**config.mk**
```make
export PLATFORM = asap7
export DESIGN_NAME = iterative_multiplier_flat
export DESIGN_NICKNAME = d
export VERILOG_FILES = /design/src/rtl/iterative_multiplier_if.sv /design/src/rtl/iterative_multiplier.sv /design/src/flat_wrapper.sv
export SDC_FILE = /design/constraint.sdc
export NUM_CORES = 1
export LEC_CHECK = 0
export BUFFER_PORTS_ARGS = -buffer_cell BUFx2_ASAP7_75t_R
export CAP_MARGIN = 5
export CORE_UTILIZATION = 55
export CORNER = BC
export DETAILED_ROUTE_END_ITERATION = 8
export HOLD_SLACK_MARGIN = 5.0
export PLACE_DENSITY = 0.76
export SYNTH_ARGS = -nofsm -noshare
export SYNTH_HDL_FRONTEND = slang
export SYNTH_SLANG_ARGS = --single-unit
export TNS_END_PERCENT = 10
```
**constraint.sdc**
```tcl
# times in ps, capacitances in fF
create_clock -name clk -period 517 [get_ports clk]
set_input_delay 25.85 -clock clk [delete_from_list [all_inputs] [get_ports clk]]
set_output_delay 25.85 -clock clk [all_outputs]
set_load 2 [all_outputs]
```
**src/rtl/iterative_multiplier_if.sv**
```systemverilog
// Operand/result handshake bundle for the iterative multiplier.
// Carries valid/ready on the operand side and on the result side.
// master = producer/consumer of the block, slave = the multiplier itself.
interface iterative_multiplier_if #(
  parameter int WIDTH = 32
);
  logic               in_valid;
  logic               in_ready;
  logic [WIDTH-1:0]   a;
  logic [WIDTH-1:0]   b;
  logic               is_signed;
  logic               out_valid;
  logic               out_ready;
  logic [2*WIDTH-1:0] result;

  modport master (
    output in_valid, a, b, is_signed, out_ready,
    input  in_ready, out_valid, result
  );

  modport slave (
    input  in_valid, a, b, is_signed, out_ready,
    output in_ready, out_valid, result
  );
endinterface

```
**src/rtl/iterative_multiplier.sv**
```systemverilog
// Shift-add WIDTHxWIDTH -> 2*WIDTH multiplier, signed or unsigned, one adder.
// Latency: out_valid rises WIDTH+1 edges after the accept edge, data-independent.
// Backpressure: result/out_valid held while out_ready=0; in_ready only in IDLE.
module iterative_multiplier #(
  parameter int WIDTH = 32
) (
  input  logic                  clk,
  input  logic                  rst_n,
  iterative_multiplier_if.slave bus
);

  localparam int CW = $clog2(WIDTH + 1);

  typedef enum logic [1:0] {
    IDLE = 2'd0,
    CALC = 2'd1,
    DONE = 2'd2
  } state_t;

  state_t             state;
  state_t             state_nxt;

  logic [WIDTH-1:0]   mcand;
  logic [WIDTH-1:0]   mplier;
  logic [2*WIDTH:0]   acc;
  logic [CW-1:0]      cnt;
  logic               neg;
  logic [2*WIDTH-1:0] result_q;

  logic [WIDTH-1:0]   a_mag;
  logic [WIDTH-1:0]   b_mag;
  logic [WIDTH:0]     add_hi;
  logic [2*WIDTH:0]   acc_shift;
  logic [2*WIDTH-1:0] prod;
  logic               last;

  // State register; reset aborts any operation in flight.
  always_ff @(posedge clk or negedge rst_n) begin
    if (!rst_n) begin
      state <= IDLE;
    end else begin
      state <= state_nxt;
    end
  end

  // Next state and handshake outputs, decoded from state only.
  always_comb begin
    state_nxt     = state;
    bus.in_ready  = 1'b0;
    bus.out_valid = 1'b0;
    case (state)
      IDLE: begin
        bus.in_ready = 1'b1;
        if (bus.in_valid) begin
          state_nxt = CALC;
        end
      end
      CALC: begin
        if (last) begin
          state_nxt = DONE;
        end
      end
      DONE: begin
        bus.out_valid = 1'b1;
        if (bus.out_ready) begin
          state_nxt = IDLE;
        end
      end
      default: state_nxt = IDLE;
    endcase
  end

  // Operand magnitudes and one shift-add step; the upper half carries one
  // extra bit so the add never overflows before the shift.
  always_comb begin
    a_mag     = (bus.is_signed && bus.a[WIDTH-1]) ? (~bus.a + WIDTH'(1)) : bus.a;
    b_mag     = (bus.is_signed && bus.b[WIDTH-1]) ? (~bus.b + WIDTH'(1)) : bus.b;
    add_hi    = acc[2*WIDTH:WIDTH] + (mplier[0] ? {1'b0, mcand} : '0);
    acc_shift = {add_hi, acc[WIDTH-1:0]} >> 1;
    prod      = acc[2*WIDTH-1:0];
    last      = (cnt == CW'(WIDTH));
  end

  // Datapath: capture on accept, iterate WIDTH times, then apply the sign
  // in a final CALC cycle so the adder is never shared with the negation.
  always_ff @(posedge clk or negedge rst_n) begin
    if (!rst_n) begin
      mcand    <= '0;
      mplier   <= '0;
      acc      <= '0;
      cnt      <= '0;
      neg      <= 1'b0;
      result_q <= '0;
    end else begin
      case (state)
        IDLE: begin
          if (bus.in_valid) begin
            mcand  <= a_mag;
            mplier <= b_mag;
            neg    <= bus.is_signed & (bus.a[WIDTH-1] ^ bus.b[WIDTH-1]);
            acc    <= '0;
            cnt    <= '0;
          end
        end
        CALC: begin
          if (last) begin
            result_q <= neg ? (~prod + (2*WIDTH)'(1)) : prod;
          end else begin
            acc    <= acc_shift;
            mplier <= mplier >> 1;
            cnt    <= cnt + CW'(1);
          end
        end
        default: ;
      endcase
    end
  end

  assign bus.result = result_q;

endmodule
```
**src/flat_wrapper.sv**
```systemverilog
// flat-port wrapper written by rule: the top's interface ports become plain ports
module iterative_multiplier_flat 
#(
  parameter int WIDTH = 32
)
  (clk, rst_n, bus_in_valid, bus_a, bus_b, bus_is_signed, bus_out_ready, bus_in_ready, bus_out_valid, bus_result);
  iterative_multiplier_if #(.WIDTH(WIDTH)) bus_i ();
  input  logic clk;
  input  logic rst_n;
  input wire logic [$bits(bus_i.in_valid)-1:0] bus_in_valid;
  input wire logic [$bits(bus_i.a)-1:0] bus_a;
  input wire logic [$bits(bus_i.b)-1:0] bus_b;
  input wire logic [$bits(bus_i.is_signed)-1:0] bus_is_signed;
  input wire logic [$bits(bus_i.out_ready)-1:0] bus_out_ready;
  output wire logic [$bits(bus_i.in_ready)-1:0] bus_in_ready;
  output wire logic [$bits(bus_i.out_valid)-1:0] bus_out_valid;
  output wire logic [$bits(bus_i.result)-1:0] bus_result;
  assign bus_i.in_valid = bus_in_valid;
  assign bus_i.a = bus_a;
  assign bus_i.b = bus_b;
  assign bus_i.is_signed = bus_is_signed;
  assign bus_i.out_ready = bus_out_ready;
  assign bus_in_ready = bus_i.in_ready;
  assign bus_out_valid = bus_i.out_valid;
  assign bus_result = bus_i.result;
  iterative_multiplier #(.WIDTH(WIDTH)) u_core (.clk(clk), .rst_n(rst_n), .bus(bus_i));
endmodule
```
==> metrics, run 1 <==
status=finished, final reports clean; relative slew slack=0.271; Worst-Margin Slew=233 ps; crit-path max FO=37; Antenna Cells=0; fin crit period=362 ps; total CTS buffers=24; Syn. warnings=1; clk slew on worst S/H paths=12 ps; CP Class=flop to flop; Pre-Repair DR Iteration Count=4; die area=482 um^2; WP data required=573 ps; final-report hold violation count=0; die width=21.9 um; clk buf depth=3; row count=73; Avg Inst Size Synth=0.136 um^2; register area share after synthesis=0.348; Seq cells post-synth=201; synth unique cells=47; GRT Residual Overflow=0; ANT nets after route=0; # H-tree levels=1; CP startpoint kind=flop; xor/xnor share of the synthesized area=0.103; initial core utilization=0.559; first-pass GRT wire length=7500 um; fmax=2760 MHz; core area=392 um^2; PD cells=18900 nW/um^2; Mapped Cells=1608; power after layout=4.77 mW; layout cell share with drive strength beyond 1=0.394; die height=21.9 um; setup ws final=155 ps; main combinational cell family by area after synthesis=compound AO/OA/AOI/OAI gates; critical path arrival=417 ps; post-synthesis compound-gate area fraction=0.259; I/O pins=135; TritonCTS clock tree=done; RSZ-0062 raised after global routing=no; area delta synth->final=15.6%; worst-skew pair later-pin latency=74 ps; wire length per cell=2.12 um; adder-cell share of the synthesized area=0.00573; Post-Place Setup Slack=171 ps; vias in the first global route=15300; initial drt markers=357; maximum vdd drop=6.51 mV; Finished Core Util=0.646; simple-gate portion of the synthesized area=0.214; Pins Over Slew Limit=0; Post-Syn Area=219 um^2; Tcrit/Tclk final=0.700; nets=2098; DRC=0; class of the worst hold path=input port to flop; clk root buf=BUFx4; Leakage=139 nW; pin count of the biggest net entering global routing=84; GRT Total Usage=0.116; TNS Setup=0 ps; routed wire length=4640 um; dpl hpwl=3310 um; clk_skew=5.51 ps; crit path capture type=flop; Max-Cap Viols=0; clock sinks=201; port bufs=134; Vias=16400; vias per cell=7.51; count of final setup violators=0; GP Congestion=0.601
[worst max-delay path: stages (launching register included)]
cell and delay, ps:
DFFASRHQNx1 52, AND4x1 24, AND3x1 73, OR2x2 33
AND2x2 17, INVx2 50, BUFx6f 40, OAI21x1 20
[registers in the layout, summed over array words and instances (netlist names)]
register / count
u_core.bus.result: 64
u_core.cnt: 6
u_core.acc: 64
u_core.mplier: 32
u_core.neg: 1
u_core.mcand: 32
u_core.state: 2
[synthesized netlist by cell type, drive strengths merged]
cell / number / area (um^2)
AND2: 90 / 7.93
AND3: 60 / 5.25
AND4: 52 / 5.34
AND5: 10 / 1.17
AO21: 165 / 14.4
AO211: 3 / 0.700
AO22: 7 / 0.919
AO221: 10 / 1.46
AO31: 5 / 1.17
AO32: 7 / 0.816
AO33: 3 / 0.437
AOI21: 15 / 1.75
AOI211: 23 / 4.02
AOI221: 1 / 0.204
BUF: 141 / 10.4
DFFASRHQN: 201 / 76.2
FA: 1 / 0.204
INV: 112 / 4.90
MAJ: 8 / 1.05
NAND2: 60 / 5.25
NAND3: 1 / 0.160
NOR2: 34 / 2.97
NOR3: 8 / 1.28
OA21: 99 / 10.1
OA211: 14 / 1.63
OA22: 8 / 1.17
OA222: 1 / 0.175
OA31: 4 / 0.875
OA33: 1 / 0.146
OAI21: 94 / 11.0
OAI22: 39 / 5.69
OR2: 41 / 3.65
OR3: 117 / 10.4
OR4: 23 / 2.39
OR5: 8 / 0.933
TIEHI: 1 / 0.0437
XNOR2: 78 / 12.5
XOR2: 63 / 10.1
[logic make-up after synthesis]
family	count (synthesis)
compound gates	499
xor+xnor	141
fa+ha+maj	9
buf+inv	253
flops	201
other cells	1
simple gates	504
[repair_timing]
action / 4_1_cts / 5_1_grt
hold buffers: 185 / 4
hold endpoints to repair: 159 / 4
endpoints found under the setup margin: 0 / 0
setup buffers: 0 / 0
resized for setup: 0 / 0
[routing by layer]
layer  wire length, um  global-route usage  up-vias
M1                   -                   -     6271
M3                2270               0.237     1016
M5                 100              0.0180        4
M6                   1                   0        0
M2                1740               0.289     9032
M4                 515              0.0188      122
M7                   0                   0        -
[layout by cell type (no fill, tap or decap), types with 77 or more instances in the layout]
cell type	netlist	routed
BUFx2	135	331
DFFASRHQNx1	201	201
TIEHIx1	1	201
AO21x1	165	165
OR3x1	112	112
INVx1	112	111
OA21x2	99	99
OAI21x1	94	94
AND2x2	89	89
XNOR2x2	77	77
[report_power, final]
group / internal (mW) / switching, mW / leakage (nW) / total (mW)
clock network: 0.315 / 0.210 / 5.56 / 0.525
registers: 0.938 / 0.407 / 23.1 / 1.35
logic: 1.55 / 1.35 / 111 / 2.90
[final cells by class]
class / count / area, um^2
tie: 201 / 8.79
sequential: 201 / 76.2
fill: 2047 / 139
inverter: 112 / 4.91
tap: 146 / 4.26
clock buffer: 41 / 6.42
clock inverter: 1 / 0.0875
multi-input combinational: 1153 / 127
timing repair buffer: 335 / 25.0
[stage by stage]
stage,cell area (um^2),instances,hold WS [ps]
2_1_floorplan,228,1808,8.95
3_3_place_gp,233,1959,37.6
3_5_place_dp,233,1959,38.0
4_1_cts,253,2186,5.27
5_1_grt,253,2190,5.21
6_report,253,2190,8.92
[final timing paths]
kind / startpoint / end / slack [ps] / depth (start not counted)
max: u_core.cnt[4] / u_core.acc[30] / 155 / 7
min: bus_a[0] / u_core.mcand[0] / 9 / 5
max reg2reg: u_core.cnt[4] / u_core.acc[30] / 155 / 7
min reg2reg: u_core.mplier[2] / u_core.mplier[2] / 39 / 1
max in group asynchronous: rst_n / u_core.bus.result[46] / 413 / 4
min in group asynchronous: rst_n / u_core.acc[45] / 11 / 3
No activity file was read; power rests on OpenSTA's default activity.
==> run 2, diff against run 1 <==
==> constraint.sdc (replaced) <==
# times in ps, capacitances in fF
create_clock -name clk -period 371 [get_ports clk]
set_input_delay 18.55 -clock clk [delete_from_list [all_inputs] [get_ports clk]]
set_output_delay 18.55 -clock clk [all_outputs]
set_load 2 [all_outputs]
==> metrics, run 2 (synthesis gave the netlist of run 1 again) <==
GRT Total Usage=0.120 (was 0.116); wire length per cell=2.16 um (was 2.12 um); die width=21.9 um (unchanged); DRC=0 (unchanged); P_sw=2.77 mW (was 1.96 mW); class of the worst hold path=input port to asynchronous set/reset pin (was input port to flop); # H-tree levels=1 (unchanged); CP Class=flop to flop (unchanged); Internal=3.94 mW (was 2.81 mW); placed cell areas=234 um^2 (was 233 um^2); die height=21.9 um (unchanged); status=finished, final reports clean (unchanged); row count=73 (unchanged); Gate power share=0.618 (was 0.608); final-report hold violation count=0 (unchanged); wire length on M2=1790 um (was 1740 um); critical path arrival=391 ps (was 417 ps); initial core utilization=0.559 (unchanged); CP top delay family=compound AO/OA/AOI/OAI gates (was simple AND/OR/NAND/NOR gates); total CTS buffers=24 (unchanged); vias per cell=7.56 (was 7.51); crit path capture type=flop (unchanged); initial drt markers=421 (was 357); layout cell share with drive strength beyond 1=0.408 (was 0.394); R2R depth=9 (was 7); footprint of the multi-input gates=127 um^2 (unchanged); GRT Residual Overflow=0 (unchanged); port bufs=134 (unchanged); clock sinks=201 (unchanged); RSZ-0062 raised after global routing=no (unchanged); pin count of the biggest net entering global routing=77 (was 84); ANT nets after route=0 (unchanged); fmax=2990 MHz (was 2760 MHz); Reg power frac=0.277 (was 0.282); Sequential Area=76.2 um^2 (unchanged); worst-skew pair later-pin latency=73 ps (was 74 ps); die area=482 um^2 (unchanged); cell count after placement=1970 (was 1959); M3 wire length=2390 um (was 2270 um); maximum vdd drop=7.94 mV (was 6.51 mV); sw frac=0.413 (was 0.412); core area=392 um^2 (unchanged); Leakage=142 nW (was 139 nW); Post-Place Setup Slack=58.7 ps (was 171 ps); nets=2148 (was 2098); WP data required=427 ps (was 573 ps); count of final setup violators=0 (unchanged); first-pass GRT wire length=7680 um (was 7500 um); crit-path max cell delay=59 ps (was 73 ps); setup ws final=36.1 ps (was 155 ps); Hold WS=3.52 ps (was 8.92 ps); Filler cells=2109 (was 2047); crit-path max FO=71 (was 37); TNS Setup=0 ps (unchanged); critical path cell sequence=BUFx6f, OAI21x1, AND4x1, AND2x2, AND3x1, AO221x1, AO31x2, XNOR2x2, OAI22x1 (was AND4x1, AND3x1, OR2x2, AND2x2, INVx2, BUFx6f, OAI21x1); most frequent cells in the layout=BUFx2, DFFASRHQNx1, TIEHIx1 (unchanged); vias in the first global route=15300 (about the same); dpl hpwl=3380 um (was 3310 um); fin cells=2236 (was 2190); area delta synth->final=17.2% (was 15.6%); I/O pins=135 (unchanged); commonest non-fill, non-tap cell in the layout=BUFx2 (unchanged); fin crit period=335 ps (was 362 ps); WP buf/inv=1 (was 2); relative slew slack=0.462 (was 0.271); clk buf depth=3 (unchanged); Max-Cap Viols=0 (unchanged); CP startpoint kind=flop (unchanged); clk root buf=BUFx4 (unchanged); DR WL M4=534 um (was 515 um); Post-Layout Inst Area=256 um^2 (was 253 um^2); routed wire length=4840 um (was 4640 um); Tcrit/Tclk final=0.903 (was 0.700); TritonCTS clock tree=done (unchanged); clk slew on worst S/H paths=12 ps (about the same); WP depth=9 (was 7); Pins Over Slew Limit=0 (unchanged); Vias=16900 (was 16400); PD cells=26200 nW/um^2 (was 18900 nW/um^2); Worst-Margin Slew=172 ps (was 233 ps); Pre-Repair DR Iteration Count=4 (unchanged); Antenna Cells=0 (unchanged); clock network power share=0.105 (was 0.110); clk_skew=5.33 ps (was 5.51 ps); slowest CP cell=DFFASRHQNx1 (was AND3x1); GP Congestion=0.609 (was 0.601)
## run 2: cell types whose count changed in the layout (fill, tap and decap cells not counted), sizes merged
cell and change:
BUF +47, INV -1
## run 2: through the flow
step	power (mW)	utilization
finish	6.71	0.655
global route	6.93	0.655
CTS	6.68	0.655
detailed placement	5.85	0.597
global placement	5.80	0.597
floorplan	5.39	-
## run 2: timing repair
action                                 4_1_cts  5_1_grt
hold buffers                               228        0
setup buffers                                0        0
endpoints found under the hold margin      148        0
## run 2: final cells by class
class	instances	area share
multi-input cells	1153	0.497
tie cells	201	0.0343
clock buffers	38	0.0238
repair buffers	385	0.113
well taps	146	0.0166
inverters	112	0.0192
flip-flops and latches	201	0.297
## run 2: final timing paths
kind                                  start               endpoint  slack, ps
max reg2reg                u_core.mplier[0]         u_core.acc[55]         36
max                        u_core.mplier[0]         u_core.acc[55]         36
max in group asynchronous             rst_n      u_core.mplier[21]        309
min in group clk                  bus_a[23]       u_core.mcand[23]          9
min                                   rst_n  u_core.bus.result[45]          4
min reg2reg                u_core.mplier[2]       u_core.mplier[2]         38
## run 2: power by group through the flow
stage          registers [mW]  clock network [mW]  logic [mW]
3_3_place_gp             1.85                   0        3.95
3_5_place_dp             1.86                   0        3.98
5_1_grt                  1.88               0.740        4.31
2_1_floorplan            1.52                   0        3.88
4_1_cts                  1.85               0.713        4.12
6_report                 1.86               0.707        4.14
## run 2: layer usage
| metal | GRT usage | share of wire |
|---|---|---|
| M3 | 0.246 | 0.49 |
| M4 | 0.0194 | 0.11 |
| M5 | 0.0206 | 0.026 |
| M2 | 0.296 | 0.37 |
| M6 | 0 | 0 |
| M7 | 0 | 0 |
## run 2: worst register-to-register path, stage by stage (launching register included)
cell and delay, ps:
DFFASRHQNx1 59, BUFx6f 30, OAI21x1 71, AND4x1 34, AND2x2 18, AND3x1 21, AO221x1 25, AO31x2 24
XNOR2x2 27, OAI22x1 10
==> run 3, diff against run 2 <==
--- a/config.mk
+++ b/config.mk
@@ -11,7 +11,7 @@
 export CORNER = BC
 export DETAILED_ROUTE_END_ITERATION = 8
 export HOLD_SLACK_MARGIN = 5.0
-export PLACE_DENSITY = 0.76
+export PLACE_DENSITY = 0.79
 export SYNTH_ARGS = -nofsm -noshare
 export SYNTH_HDL_FRONTEND = slang
 export SYNTH_SLANG_ARGS = --single-unit
==> constraint.sdc (replaced) <==
# times in ps, capacitances in fF
create_clock -name clk -period 294 [get_ports clk]
set_input_delay 14.7 -clock clk [delete_from_list [all_inputs] [get_ports clk]]
set_output_delay 14.7 -clock clk [all_outputs]
set_load 2 [all_outputs]
==> metrics, run 3 (synthesis gave the netlist of run 1 again) <==
clk slew on worst S/H paths=12 ps (about the same); WP depth=12 (was 9); Antenna Cells=0 (unchanged); M3 wire length=2520 um (was 2390 um); final-report hold violation count=0 (unchanged); worst reg2reg path endpoint=u_core.acc[57] (was u_core.acc[55]); CP startpoint kind=flop (unchanged); Pins Over Slew Limit=0 (unchanged); M3 Use GR=0.258 (was 0.246); DR WL M4=593 um (was 534 um); total CTS buffers=24 (unchanged); commonest non-fill, non-tap cell in the layout=BUFx2 (unchanged); fin crit period=292 ps (was 335 ps); Max-Cap Viols=0 (unchanged); nets=2252 (was 2148); footprint of the multi-input gates=128 um^2 (was 127 um^2); Post-Layout Inst Area=267 um^2 (was 256 um^2); slowest CP cell=DFFASRHQNx1 (unchanged); worst-skew pair later-pin latency=74 ps (was 73 ps); Leakage=153 nW (was 142 nW); wire length per cell=2.12 um (was 2.16 um); GP Congestion=0.615 (was 0.609); GRT Residual Overflow=0 (unchanged); CP top delay family=compound AO/OA/AOI/OAI gates (unchanged); die width=21.9 um (unchanged); area delta synth->final=22.0% (was 17.2%); fmax=3430 MHz (was 2990 MHz); vias per cell=7.46 (was 7.56); clock sinks=201 (unchanged); busiest grt layer=M2 (unchanged); Pre-Repair DR Iteration Count=4 (unchanged); Filler cells=1936 (was 2109); PD cells=33400 nW/um^2 (was 26200 nW/um^2); # H-tree levels=1 (unchanged); setup ws final=2.27 ps (was 36.1 ps); R2R depth=12 (was 9); crit-path max cell delay=45 ps (was 59 ps); critical path cell sequence=BUFx6f, BUFx6f, BUFx12f, BUFx3, OAI21x1, AND4x1, AO21x1, AO221x1, AO21x1, AO21x1, XNOR2x2, OAI22x1 (was BUFx6f, OAI21x1, AND4x1, AND2x2, AND3x1, AO221x1, AO31x2, XNOR2x2, OAI22x1); dpl hpwl=3570 um (was 3380 um); M4 Track Usage GR=0.0207 (was 0.0194); most used cell, CP=AO21x1; initial core utilization=0.559 (unchanged); I/O pins=135 (unchanged); routed wire length=4960 um (was 4840 um); WP buf/inv=4 (was 1); ANT nets after route=0 (unchanged); TNS Setup=0 ps (unchanged); routing usage on M2=0.294 (was 0.296); Post-Place Setup Slack=4.00 ps (was 58.7 ps); critical path arrival=346 ps (was 391 ps); clk_skew=7.54 ps (was 5.33 ps); CP Class=flop to flop (unchanged); row count=73 (unchanged); die area=482 um^2 (unchanged); count of final setup violators=0 (unchanged); first-pass GRT wire length=7820 um (was 7680 um); pin count of the biggest net entering global routing=63 (was 77); RSZ-0062 raised after global routing=yes (was no); maximum vdd drop=8.46 mV (was 7.94 mV); vias in the first global route=15800 (was 15300); core area=392 um^2 (unchanged); Vias=17500 (was 16900); TritonCTS clock tree=done (unchanged); DRC=0 (unchanged); layout cell share with drive strength beyond 1=0.438 (was 0.408); crit path capture type=flop (unchanged); status=finished, final reports clean (unchanged); port bufs=134 (unchanged); wire length on M2=1750 um (was 1790 um); class of the worst hold path=input port to asynchronous set/reset pin (unchanged); placed cell areas=241 um^2 (was 234 um^2); Worst-Margin Slew=242 ps (was 172 ps); reg2reg start=u_core.mplier[0] (unchanged); die height=21.9 um (unchanged); GRT Total Usage=0.122 (was 0.120); Sequential Area=76.2 um^2 (unchanged); initial drt markers=323 (was 421); crit-path max FO=26 (was 71); most frequent cells in the layout=BUFx2, DFFASRHQNx1, TIEHIx1 (unchanged); Tcrit/Tclk final=0.992 (was 0.903); clk buf depth=3 (unchanged); WP data required=348 ps (was 427 ps); clk root buf=BUFx4 (unchanged); relative slew slack=0.243 (was 0.462); R2R setup slack=2 ps (was 36 ps)
[run 3: routing by layer]
metal / share of wire / up-vias
M1: - / 6578
M2: 0.35 / 9568
M3: 0.51 / 1220
M4: 0.12 / 124
M5: 0.021 / 0
M6: 0 / 0
M7: 0 / -
[run 3: worst max-delay path by stage]
stage	startpoint	end	slack, ps
2_1_floorplan	u_core.mplier[0]	u_core.acc[49]	-43
6_report	u_core.mplier[0]	u_core.acc[57]	2
5_1_grt	u_core.mplier[0]	u_core.acc[59]	-7
3_3_place_gp	u_core.mplier[0]	u_core.acc[55]	9
3_5_place_dp	u_core.mplier[0]	u_core.acc[55]	4
4_1_cts	u_core.mplier[0]	u_core.acc[59]	0.2
[run 3: area by class of cell]
| class | count | share of cell area |
|---|---|---|
| Multi-Input combinational cell | 1153 | 0.478 |
| Sequential cell | 201 | 0.285 |
| Timing Repair Buffer | 489 | 0.142 |
| Tie cell | 201 | 0.0329 |
| Clock buffer | 42 | 0.0265 |
| Inverter | 112 | 0.0184 |
| Tap cell | 146 | 0.0159 |
| Clock inverter | 1 | 0.000273 |
[run 3: through the flow]
step / hold WS (ps) / instances / utilization / power, mW
floorplan: -2.20 / 1808 / - / 6.84
global placement: 33.4 / 2049 / 0.615 / 7.58
detailed placement: 33.4 / 2049 / 0.615 / 7.65
CTS: 5.11 / 2343 / 0.680 / 8.85
global route: 6.44 / 2345 / 0.682 / 9.19
finish: 6.29 / 2345 / 0.682 / 8.92
[run 3: tightest hold or removal path, cell delays in order]
cell and delay, ps:
BUFx2 10, BUFx2 11, BUFx2 11, BUFx4 23, BUFx6f 29
[run 3: timing repair]
action / in CTS / in global routing
hold buffers: 251 / 0
setup buffers: 0 / 2
resized for setup: 0 / 5
endpoints found under the hold margin: 136 / 0
setup endpoints to repair: 0 / 14
[run 3: power by group]
group          switching (mW)  internal, mW
sequential              0.568          1.65
combinational            2.65          3.05
clock                   0.378         0.627
total                    3.59          5.33
